$ cat config.mk
export PLATFORM = asap7
export DESIGN_NAME = bin_to_bcd_seq
export DESIGN_NICKNAME = d
export VERILOG_FILES = /design/src/rtl/bcd_pkg.sv /design/src/rtl/bcd_digit_adj.sv /design/src/rtl/bin_to_bcd_seq.sv
export SDC_FILE = /design/constraint.sdc
export NUM_CORES = 1
export LEC_CHECK = 0
export CAP_MARGIN = 20
export CORE_UTILIZATION = 40
export CORNER = BC
export DETAILED_ROUTE_END_ITERATION = 16
export DONT_BUFFER_PORTS = 1
export PLACE_DENSITY = 0.63
export RECOVER_POWER = 100
export REMOVE_ABC_BUFFERS = 1
export SLEW_MARGIN = 5
export SYNTH_ARGS = -nofsm -noshare
export SYNTH_HDL_FRONTEND = slang
export SYNTH_SLANG_ARGS = --single-unit
$ cat constraint.sdc
# times in ps, capacitances in fF
create_clock -name clk -period 300 [get_ports clk]
set_input_delay 45 -clock clk [delete_from_list [all_inputs] [get_ports clk]]
set_output_delay 45 -clock clk [all_outputs]
set_load 5 [all_outputs]
$ cat src/rtl/bcd_pkg.sv
// Shared constants and FSM state type for the sequential binary-to-BCD converter.
package bcd_pkg;

    localparam int DIGIT_W    = 4;
    localparam int ADJ_THRESH = 5;
    localparam int ADJ_ADD    = 3;
    localparam int XS3_BIAS   = 3;

    typedef enum logic [1:0] {
        IDLE  = 2'd0,
        SHIFT = 2'd1,
        DONE  = 2'd2
    } state_t;

endpackage

$ cat src/rtl/bcd_digit_adj.sv
// One double-dabble correction cell: adds 3 to a BCD digit that is 5 or more.
import bcd_pkg::*;

module bcd_digit_adj (
    input  logic [DIGIT_W-1:0] i_digit,
    output logic [DIGIT_W-1:0] o_digit
);

    // A digit of 5..9 becomes 8..12, so the 4-bit sum never wraps.
    assign o_digit = (i_digit >= DIGIT_W'(ADJ_THRESH)) ? (i_digit + DIGIT_W'(ADJ_ADD)) : i_digit;

endmodule

$ cat src/rtl/bin_to_bcd_seq.sv
// Sequential shift-add-3 binary-to-BCD converter, one input bit per clock, valid/ready on both sides.
// Optional feature macro EXCESS3_OUT_EN adds a registered excess-3 copy of the result (xs3_out).
import bcd_pkg::*;

module bin_to_bcd_seq #(
    parameter int BIN_W  = 8,
    parameter int DIGITS = 3
) (
    input  logic                    clk,
    input  logic                    rst_n,
    input  logic                    in_valid,
    output logic                    in_ready,
    input  logic [BIN_W-1:0]        bin_in,
    output logic                    out_valid,
    input  logic                    out_ready,
    output logic [4*DIGITS-1:0]     bcd_out,
    output logic                    busy
`ifdef EXCESS3_OUT_EN
    ,
    output logic [4*DIGITS-1:0]     xs3_out
`endif
);

    localparam int ACC_W = DIGIT_W * DIGITS;
    localparam int CNT_W = $clog2(BIN_W + 1);

    if ((BIN_W >= 31) || ((2 ** BIN_W) > (10 ** DIGITS))) begin : g_range_check
        $error("bin_to_bcd_seq: DIGITS too small for BIN_W");
    end

    state_t             r_state;
    state_t             w_next;
    logic [ACC_W-1:0]   r_acc;
    logic [BIN_W-1:0]   r_bin;
    logic [CNT_W-1:0]   r_cnt;
    logic [ACC_W-1:0]   r_bcd_out;
    logic [ACC_W-1:0]   w_adj;
    logic [ACC_W-1:0]   w_acc_next;
    logic [BIN_W-1:0]   w_bin_next;
    logic               w_last_shift;

    for (genvar g = 0; g < DIGITS; g++) begin : g_adj
        bcd_digit_adj u_adj (
            .i_digit (r_acc[g*DIGIT_W +: DIGIT_W]),
            .o_digit (w_adj[g*DIGIT_W +: DIGIT_W])
        );
    end

    // The bit leaving the accumulator is always 0 in range; recycling it into the
    // spent end of the binary register keeps every adjusted bit consumed.
    assign w_acc_next   = {w_adj[ACC_W-2:0], r_bin[BIN_W-1]};
    assign w_bin_next   = {r_bin[BIN_W-2:0], w_adj[ACC_W-1]};
    assign w_last_shift = (r_cnt == CNT_W'(1));

    always_ff @(posedge clk or negedge rst_n) begin
        if (!rst_n) begin
            r_state <= IDLE;
        end else begin
            r_state <= w_next;
        end
    end

    always_comb begin
        w_next = r_state;
        case (r_state)
            IDLE:    if (in_valid)     w_next = SHIFT;
            SHIFT:   if (w_last_shift) w_next = DONE;
            DONE:    if (out_ready)    w_next = IDLE;
            default:                   w_next = IDLE;
        endcase
    end

    always_ff @(posedge clk or negedge rst_n) begin
        if (!rst_n) begin
            r_acc     <= '0;
            r_bin     <= '0;
            r_cnt     <= '0;
            r_bcd_out <= '0;
        end else begin
            case (r_state)
                IDLE: begin
                    if (in_valid) begin
                        r_bin <= bin_in;
                        r_acc <= '0;
                        r_cnt <= CNT_W'(BIN_W);
                    end
                end
                SHIFT: begin
                    r_acc <= w_acc_next;
                    r_bin <= w_bin_next;
                    r_cnt <= r_cnt - CNT_W'(1);
                    if (w_last_shift) begin
                        r_bcd_out <= w_acc_next;
                    end
                end
                default: begin
                end
            endcase
        end
    end

`ifdef EXCESS3_OUT_EN
    logic [ACC_W-1:0] w_xs3_next;
    logic [ACC_W-1:0] r_xs3_out;

    for (genvar g = 0; g < DIGITS; g++) begin : g_xs3
        assign w_xs3_next[g*DIGIT_W +: DIGIT_W] = w_acc_next[g*DIGIT_W +: DIGIT_W] + DIGIT_W'(XS3_BIAS);
    end

    // Loaded on the same edge as bcd_out so both share one handshake.
    always_ff @(posedge clk or negedge rst_n) begin
        if (!rst_n) begin
            r_xs3_out <= '0;
        end else if ((r_state == SHIFT) && w_last_shift) begin
            r_xs3_out <= w_xs3_next;
        end
    end

    assign xs3_out = r_xs3_out;
`endif

    assign in_ready  = (r_state == IDLE);
    assign out_valid = (r_state == DONE);
    assign busy      = (r_state == SHIFT) || (r_state == DONE);
    assign bcd_out   = r_bcd_out;

endmodule
==> flow_summary.toml, run 1 <==
[status]
status = "finished clean"

[clock_network]
cts_buffers = 5
cts_tree = "built"
cts.path.max_buffers = 2
clk_latency_ps = 40
cts_root_buffer = "BUFx2"
cts_sinks = 38
clkTransAtPathRegs_ps = 27
cts_setup_buffers = 0
h-tree-depth = 2

[place]
place_ws_ps = 81.8
dpl.hpwl_um = 354
place_area_um2 = 32.4
dpl.cell_count = 297
place_congestion = 0.556
port_buffers = 0

[synth]
synth_area_um2 = 29.9
yosysWarningCount = 1
ys_seq_area_share_pct = 48.2
ys_top_cells_by_area = "DFFASRHQNx1 48%, AO21x1 5.6%, AOI21x1 5.1%"
ys_async_sr_fraction_pct = 100
netlist_instances = 208
netlist.area_leader.share_pct = 48.2
yosys_register_bits = 38
synth.avg_cell_area_um2 = 0.144
netlist_top_cells_count = "38 x DFFASRHQNx1, 34 x INVx1, 19 x AO21x1, 13 x AOI21x1, 12 x OA21x2"
synth.largest_area_cell = "DFFASRHQNx1"
synthMostInstantiatedCell = "DFFASRHQNx1"
synthDistinctLibCells = 30
ys.flop_type = "DFFASRHQNx1"

[setup_path]
r2r-start = "r_state[0]$_DFFE_PN0P_"
cp-end-kind = "primary output"
worstPathRequired_ps = 255
start_kind = "flop"
reg2reg_slack_ps = 66
critical_path_class = "flop to primary output"
r2r-end = "bcd_out[11]$_DFFE_PN0P_"
crit_fanout = 14
reg2reg_depth = 5
cp_data_arrival_time_ps = 219

[timing]
fin_skew_ps = 3.72
finalMaxSlewViolations = 0
period_share_pct = 88.0
max_slew_margin_pct = 61.9
finalHoldViolCount = 0
tns_ps = 0
hold_ws_ps = 6.99
worst_pin_slew_ps = 122
fmax_mhz = 3790
rsz0062_at_grt = "false"
fin_crit_ps = 264
setup_slack_ps = 36.1
setup_violations = 0

[hold_path]
min_path_type = "input port to flop"
worstHoldStart = "out_ready"
holdPathEnd = "r_state[1]$_DFFE_PN0P_"
hold-path-cell-count = 2

[detailed_routing]
drtPass1Iterations = 3
wl_m3_um = 225
drtIter0Drc = 88
dr_wl_m4_um = 53
post_drt_via_cell_ratio = 6.35
wl_m2_um = 212
routed_wirelength_um = 505
num_vias = 1950
wl_per_cell_um = 1.64
drc = 0
antenna_left = 0

[global_routing]
globalRouteOverflowTotal = 0
grt_max_degree = 39
grt_pass1_wl_um = 840
grt_pass1_vias = 1766
globalRouteTotalUtil_pct = 5.83

[floorplanning]
core_um2 = 71.9
die_area_um2 = 113
die_h_um = 10.6
start_util_pct = 41.6
pin_count = 27
fp.dieW_um = 10.6
fp-row-count = 31

[power_and_ir_drop]
powerDensity_nw_per_um2 = 32400
p_total_mw = 1.07
power_leakage_nw = 14.0
irDropWorstVdd_mv = 5.60

[finish]
area_growth_pct = 11.2
nFillCells = 374
final_cell_count_no_fill = 307
final_area_um2 = 33.2
post_route_cells_drive_above_1_share_pct = 20.8
finalNetCount = 256
antennaDiodeCount = 0
final_util_pct = 46.2

[job]
drv_cap = 0
[area by class of cell]
type | count | area (um^2) | area share, %
multi-input combinational | 122 | 12.8 | 38.5
tap | 62 | 1.81 | 5.44
timing repair buffer | 4 | 0.292 | 0.878
clock buffer | 6 | 0.539 | 1.62
inverter | 35 | 1.57 | 4.74
tie | 38 | 1.66 | 5.00
clock inverter | 2 | 0.146 | 0.439
sequential | 38 | 14.4 | 43.4
[layout by cell type (no fill, tap or decap), types with 8 or more instances in the layout]
cell,Yosys,routed
AOI21x1,13,13
AND2x2,9,9
DFFASRHQNx1,38,38
AO21x1,19,19
OA211x2,10,10
TIEHIx1,1,38
BUFx2,8,9
OR3x1,8,8
OA21x2,12,12
NAND2x1,10,10
INVx1,34,34
[worst max-delay path: stages (launching register included)]
cell and delay [ps]:
DFFASRHQNx1 42, BUFx2 28, INVx1 40, NAND2x2 40, NAND2x1 26
[logic make-up (layout without fill, tap and decap cells)]
family / after synthesis / after routing / share of synthesized area [%]
AOI/OAI and AO/OA: 71 / 71 / 26.2
xor gates and xnor gates: 3 / 3 / 1.61
buffers and inverters: 47 / 47 / 8.78
DFF: 38 / 38 / 48.2
other: 1 / 38 / 0.146
and+or+nand+nor: 48 / 48 / 15.1
[worst max-delay path by stage]
stage,startpoint,to,slack [ps],depth (start not counted)
2_1_floorplan,r_state[0]$_DFFE_PN0P_,bcd_out[11]$_DFFE_PN0P_,79,4
3_3_place_gp,r_state[0]$_DFFE_PN0P_,r_acc[3]$_DFFE_PN0P_,83,5
3_5_place_dp,r_state[0]$_DFFE_PN0P_,bcd_out[11]$_DFFE_PN0P_,82,5
4_1_cts,r_state[0]$_DFFE_PN0P_,busy,46,4
5_1_grt,r_state[0]$_DFFE_PN0P_,busy,27,4
6_report,r_state[0]$_DFFE_PN0P_,busy,36,4
[power by group]
| group | switching, mW | leakage [nW] | total (mW) | internal (mW) |
|---|---|---|---|---|
| Clock | 0.0670 | 0.468 | 0.108 | 0.0413 |
| Combinational | 0.304 | 9.21 | 0.560 | 0.255 |
| Sequential | 0.0914 | 4.36 | 0.407 | 0.316 |
| Total | 0.463 | 14.0 | 1.07 | 0.612 |
[repair_timing]
action	4_1_cts	5_1_grt
endpoints found under the hold margin	39	0
gates resized for setup	0	0
hold buffers	2	0
[per-layer routing]
metal | vias up | track usage [%] | part of all wire (%)
M3 | 86 | 10.3 | 45
M6 | 0 | 0 | 0
M5 | 0 | 1.84 | 2.8
M7 | - | 0 | 0
M1 | 740 | - | -
M2 | 1108 | 13.8 | 42
M4 | 16 | 2.85 | 10
[sequential cells by signal, summed over array words and instances (netlist names)]
register and cells:
r_bin 8, r_state 2, r_acc 12, bcd_out 12, r_cnt 4
No activity file was read; power rests on OpenSTA's default activity.
==> run 2: changes to the inputs <==
--- a/config.mk
+++ b/config.mk
@@ -6,8 +6,10 @@
 export NUM_CORES = 1
 export LEC_CHECK = 0
 export CAP_MARGIN = 20
+export CORE_ASPECT_RATIO = 1.25
 export CORE_UTILIZATION = 40
 export CORNER = BC
+export CTS_CLUSTER_SIZE = 28
 export DETAILED_ROUTE_END_ITERATION = 16
 export DONT_BUFFER_PORTS = 1
 export PLACE_DENSITY = 0.63
==> run 2 against run 1 <==
  * Die area is 0.17% higher
  * Critical path type unchanged
  * Sequential share of layout area decreased by 0.076 points
  * Sequential cell count is the same
  * Critical path depth did not move
  * Wire length increased by 1.2%
  * Sequential power about the same
  * First-iteration DRC count shrank 35%
  * Combinational power about the same
  * Final cell count increased by 2.3%
  * Core utilization down 0.30 points
  * Global-route usage about the same
  * Clock-buffer cell count increased by 1
==> flow_summary.toml, run 2 (synthesized netlist as in run 1, its figures left out) <==
[status]
status = "finished clean"

[clock_network]
cts.path.max_buffers = 2
cts_buffers = 5
clkTransAtPathRegs_ps = 25
postCtsHoldBufs = 2
cts_tree = "built"
ctsResizeCount = 0
cts_setup_buffers = 0
h-tree-depth = 2
cts_root_buffer = "BUFx2"
clk_latency_ps = 38
cts_sinks = 38

[place]
place_congestion = 0.511
port_buffers = 0
dpl.hpwl_um = 357

[global_routing]
globalRouteOverflowTotal = 0
grt_pass1_vias = 1774
grt_pass1_wl_um = 850
globalRouteTotalUtil_pct = 5.80
grt_max_degree = 39

[floorplanning]
die_h_um = 11.7
pin_count = 27
die_area_um2 = 113
core_um2 = 72.5
fp-row-count = 35
fp.dieW_um = 9.73
start_util_pct = 41.2

[timing]
period_share_pct = 86.9
rsz0062_at_grt = "false"
fin_crit_ps = 261
fmax_mhz = 3840
worst_pin_slew_ps = 124
setup_violations = 0
finalMaxSlewViolations = 0
tns_ps = 0
finalHoldViolCount = 0
max_slew_margin_pct = 61.3
fin_skew_ps = 3.13

[detailed_routing]
post_drt_via_cell_ratio = 6.12
drc = 0
drtPass1Iterations = 2
highest_layer = "M5"
num_vias = 1922
drtIter0Drc = 57
wl_per_cell_um = 1.63
wl_m3_um = 244
antenna_left = 0
wl_m2_um = 210
routed_wirelength_um = 511
dr_wl_m4_um = 42

[setup_path]
r2r-start = "r_state[0]$_DFFE_PN0P_"
crit_fanout = 14
crit_start = "r_state[0]$_DFFE_PN0P_"
cp_data_arrival_time_ps = 216
critical_path_class = "flop to primary output"
worstPathRequired_ps = 255
start_kind = "flop"
cp-endpoint = "busy"
reg2reg_slack_ps = 67
reg2reg_depth = 5
r2r-end = "r_acc[3]$_DFFE_PN0P_"
cp-end-kind = "primary output"

[finish]
antennaDiodeCount = 0
nFillCells = 393
layout_common_cells = "38 x DFFASRHQNx1, 38 x TIEHIx1, 34 x INVx1"
multi_input_area_um2 = 12.8
area_growth_pct = 11.4
finalNetCount = 256
post_route_cells_drive_above_1_share_pct = 20.5
regArea_um2 = 14.4

[job]
drv_cap = 0

[power_and_ir_drop]
powerDensity_nw_per_um2 = 31800
p_total_mw = 1.06
power_leakage_nw = 13.9
irDropWorstVdd_mv = 4.48

[hold_path]
min_path_type = "input port to flop"
==> run 2: cell types whose count changed in the layout (fill, tap and decap cells not counted) <==
cell / delta
BUFx2: +2
BUFx8: -1
INVx3: -2
==> run 2: layout make-up <==
type,instances,share of cell area (%)
tie,38,4.99
clock buffer,7,1.53
multi-input combinational,122,38.5
tap,70,6.13
sequential,38,43.3
inverter,35,4.73
timing repair buffer,4,0.876
==> run 2: how the worst min path moves through the flow <==
stage                     startpoint                      end  slack [ps]  cells after the start
final                      out_ready   r_state[1]$_DFFE_PN0P_           9                      2
after global routing       out_ready   r_state[1]$_DFFE_PN0P_           6                      2
after CTS                  out_ready   r_state[1]$_DFFE_PN0P_           8                      2
after detailed placement       rst_n     r_acc[9]$_DFFE_PN0P_          29                      0
after global placement         rst_n  bcd_out[10]$_DFFE_PN0P_          29                      0
after floorplan                rst_n   bcd_out[0]$_DFFE_PN0P_          28                      0
==> run 2: stage by stage <==
stage / hold slack, ps / cell area, um^2 / utilization, % / worst slack (ps) / cells
after floorplan: 28.1 / 30.4 / - / 79.3 / 233
after global placement: 29.3 / 32.7 / 45.1 / 82.3 / 305
after detailed placement: 29.2 / 32.7 / 45.1 / 79.3 / 305
after CTS: 7.81 / 33.3 / 46.0 / 46.0 / 314
after global routing: 6.18 / 33.3 / 45.9 / 25.7 / 314
final: 8.56 / 33.3 / 45.9 / 39.3 / 314
==> run 2: per-layer routing <==
metal	vias to the layer above	track usage (%)
M7	-	0
M6	0	0
M5	0	2.11
M4	14	2.71
M3	78	10.9
M2	1091	12.9
M1	739	-
==> run 2: where the power goes <==
part           internal (mW)  total (mW)  switching (mW)
logic                  0.255       0.560           0.305
clock network         0.0310      0.0901          0.0590
registers              0.316       0.406          0.0908
==> run 2: worst max-delay path: stages, from the launching register on <==
cell and delay (ps):
DFFASRHQNx1 42, BUFx2 28, INVx1 40, NAND2x2 40, NAND2x1 26
==> run 3: changes to the inputs <==
--- a/config.mk
+++ b/config.mk
@@ -18,4 +18,6 @@
 export SLEW_MARGIN = 5
 export SYNTH_ARGS = -nofsm -noshare
 export SYNTH_HDL_FRONTEND = slang
+export SYNTH_HIERARCHICAL = 1
+export SYNTH_MINIMUM_KEEP_SIZE = 0
 export SYNTH_SLANG_ARGS = --single-unit
==> run 3 against run 2 <==
  * Critical path depth stayed put
  * Area after synthesis is 0.54% lower
  * Design area grew 0.92%
  * Sequential power fell by 5.4%
  * Clock power rose by 42%
  * Register-to-register slack worse by 12 ps
  * First-iteration DRC count decreased by 14%
  * Combinational power decreased by 1%
  * Synthesized cell count up 1.4%
  * Core utilization increased by 0.42 points
  * Clock skew is 0.89 ps higher
  * Critical endpoint unchanged
  * Highest routed layer unchanged
==> flow_summary.toml, run 3 <==
[status]
status = "finished clean"

[synth]
netlist_top_cells_count = "40 x INVx1, 38 x DFFASRHQNx1, 18 x OA21x2, 17 x NAND2x1, 13 x OA211x2"
netlist.area_leader.share_pct = 48.5
ys_top_cells_by_area = "DFFASRHQNx1 48%, OA21x2 6.2%, INVx1 5.9%"
synth.avg_cell_area_um2 = 0.141
synthMostInstantiatedCell = "INVx1"
synth_comb_area_leader = "compound AO/OA/AOI/OAI gates"
yosys_register_bits = 38
ys.flop_type = "DFFASRHQNx1"
yosysWarningCount = 35
synth_compound_area_share_pct = 26.2
ys_async_sr_fraction_pct = 100
ys_seq_area_share_pct = 48.5
synthDistinctLibCells = 26
netlist_instances = 211
synth_simple_gate_area_share_pct = 13.6
synth.largest_area_cell = "DFFASRHQNx1"
synthXorXnorAreaFrac_pct = 1.62
synth_fa_ha_area_share_pct = 0
synth_area_um2 = 29.7

[setup_path]
reg2reg_slack_ps = 55
r2r-start = "r_state[1]$_DFFE_PN0P_"
start_kind = "flop"
cp_data_arrival_time_ps = 208
worstPathCellList = "INVx1 > BUFx2 > NAND2x1 > NAND2x1"
worstPathRequired_ps = 255
critPathMaxStageDelay_ps = 72
r2r-end = "bcd_out[2]$_DFFE_PN0P_"
crit_slowest_cell = "DFFASRHQNx1"
cpMostUsedCell = "NAND2x1"
cp-end-kind = "primary output"
timing.critical_path.buf_inv = 2
reg2reg_depth = 6
critical_path_class = "flop to primary output"
crit_fanout = 17
path_delay_family = "flip-flops"

[detailed_routing]
routed_wirelength_um = 484
num_vias = 1934
post_drt_via_cell_ratio = 6.01
drtPass1Iterations = 3
wl_per_cell_um = 1.50
drtIter0Drc = 49
drc = 0
antenna_left = 0

[finish]
layout_common_cells = "41 x INVx1, 38 x DFFASRHQNx1, 38 x TIEHIx1"
antennaDiodeCount = 0
post_route_cells_drive_above_1_share_pct = 22.6
finalNetCount = 263
mostFrequentLayoutCell = "INVx1"
regArea_um2 = 14.4
nFillCells = 382
multi_input_area_um2 = 12.3
area_growth_pct = 13.1
final_area_um2 = 33.6

[clock_network]
cts_sinks = 38
cts_buffers = 5
cts.path.max_buffers = 2
clk_latency_ps = 39
h-tree-depth = 2
cts_setup_buffers = 0
clkTransAtPathRegs_ps = 27
cts_root_buffer = "BUFx2"
cts_tree = "built"

[global_routing]
grt_pass1_wl_um = 801
grt_pass1_vias = 1775
globalRouteTotalUtil_pct = 5.39
grt_max_degree = 39
globalRouteOverflowTotal = 0

[floorplanning]
pin_count = 27
core_um2 = 72.5
die_area_um2 = 113
start_util_pct = 41.0
die_h_um = 11.6
fp.dieW_um = 9.71
fp-row-count = 35

[place]
place_congestion = 0.496
place_area_um2 = 32.7
dpl.hpwl_um = 335
port_buffers = 0
place_ws_ps = 101

[hold_path]
worstHoldStart = "out_ready"
min_path_type = "input port to flop"
holdPathEnd = "r_state[1]$_DFFE_PN0P_"
hold-path-cell-count = 2

[power_and_ir_drop]
power_leakage_nw = 14.5
powerDensity_nw_per_um2 = 31700
irDropWorstVdd_mv = 4.25

[timing]
finalHoldViolCount = 0
fin_crit_ps = 253
fin_skew_ps = 4.02
setup_slack_ps = 46.7
max_slew_margin_pct = 60.4
fmax_mhz = 3950
tns_ps = 0
period_share_pct = 84.4
setup_violations = 0
rsz0062_at_grt = "false"
finalMaxSlewViolations = 0
worst_pin_slew_ps = 127

[job]
drv_cap = 0
[run 3: routing by layer]
metal	GRT usage (%)	vias to the layer above	routed length, um
M1	-	746	-
M2	10.7	1105	184
M3	11.5	64	253
M4	2.15	19	29
M5	1.85	0	17
M6	0	0	0
M7	0	-	0
[run 3: what timing repair did]
action | in CTS | in global routing
hold endpoints to repair | 39 | 0
resized for setup | 0 | 0
hold buffers | 2 | 0
setup endpoints to repair | 0 | 0
[run 3: cells by family after synthesis]
family | after synthesis
flip-flops | 38
XOR/XNOR | 3
AO/OA/AOI/OAI | 71
buffers and inverters | 53
AND/OR/NAND/NOR | 45
other | 1
[run 3: power by group]
group	switching [mW]	internal (mW)
sequential	0.0697	0.314
combinational	0.309	0.244
clock	0.0660	0.0622
total	0.444	0.620
[run 3: cell type report]
cell class	instances	area share, %
multi-input combinational	119	36.6
clock buffer	7	2.30
timing repair buffer	5	1.09
clock inverter	1	0.260
tap	70	6.08
sequential	38	42.9
tie	38	4.95
inverter	44	5.86
[run 3: through the flow]
step	instances	utilization, %	hold WS [ps]	power [mW]
3_5_place_dp	312	45.1	29.5	0.944
6_report	322	46.4	7.89	1.06
5_1_grt	322	46.4	5.10	1.11
4_1_cts	322	46.5	6.48	1.07
2_1_floorplan	239	-	28.1	0.891
3_3_place_gp	312	45.1	30.5	0.939
[run 3: worst reg2reg max path, delay by kind of cell, from the launching register on]
family,cells,stage delay [ps]
compound gates,1,18
simple gates,2,63
flops,1,42
buf+inv,3,109
[run 3: how the worst max path moves through the flow]
stage / startpoint / end / cells after the start
2_1_floorplan: r_state[1]$_DFFE_PN0P_ / bcd_out[0]$_DFFE_PN0P_ / 4
3_3_place_gp: r_state[0]$_DFFE_PN0P_ / r_cnt[3]$_DFFE_PN0P_ / 4
3_5_place_dp: r_state[0]$_DFFE_PN0P_ / r_cnt[3]$_DFFE_PN0P_ / 4
4_1_cts: r_state[0]$_DFFE_PN0P_ / busy / 4
5_1_grt: r_state[0]$_DFFE_PN0P_ / busy / 4
6_report: r_state[0]$_DFFE_PN0P_ / busy / 4
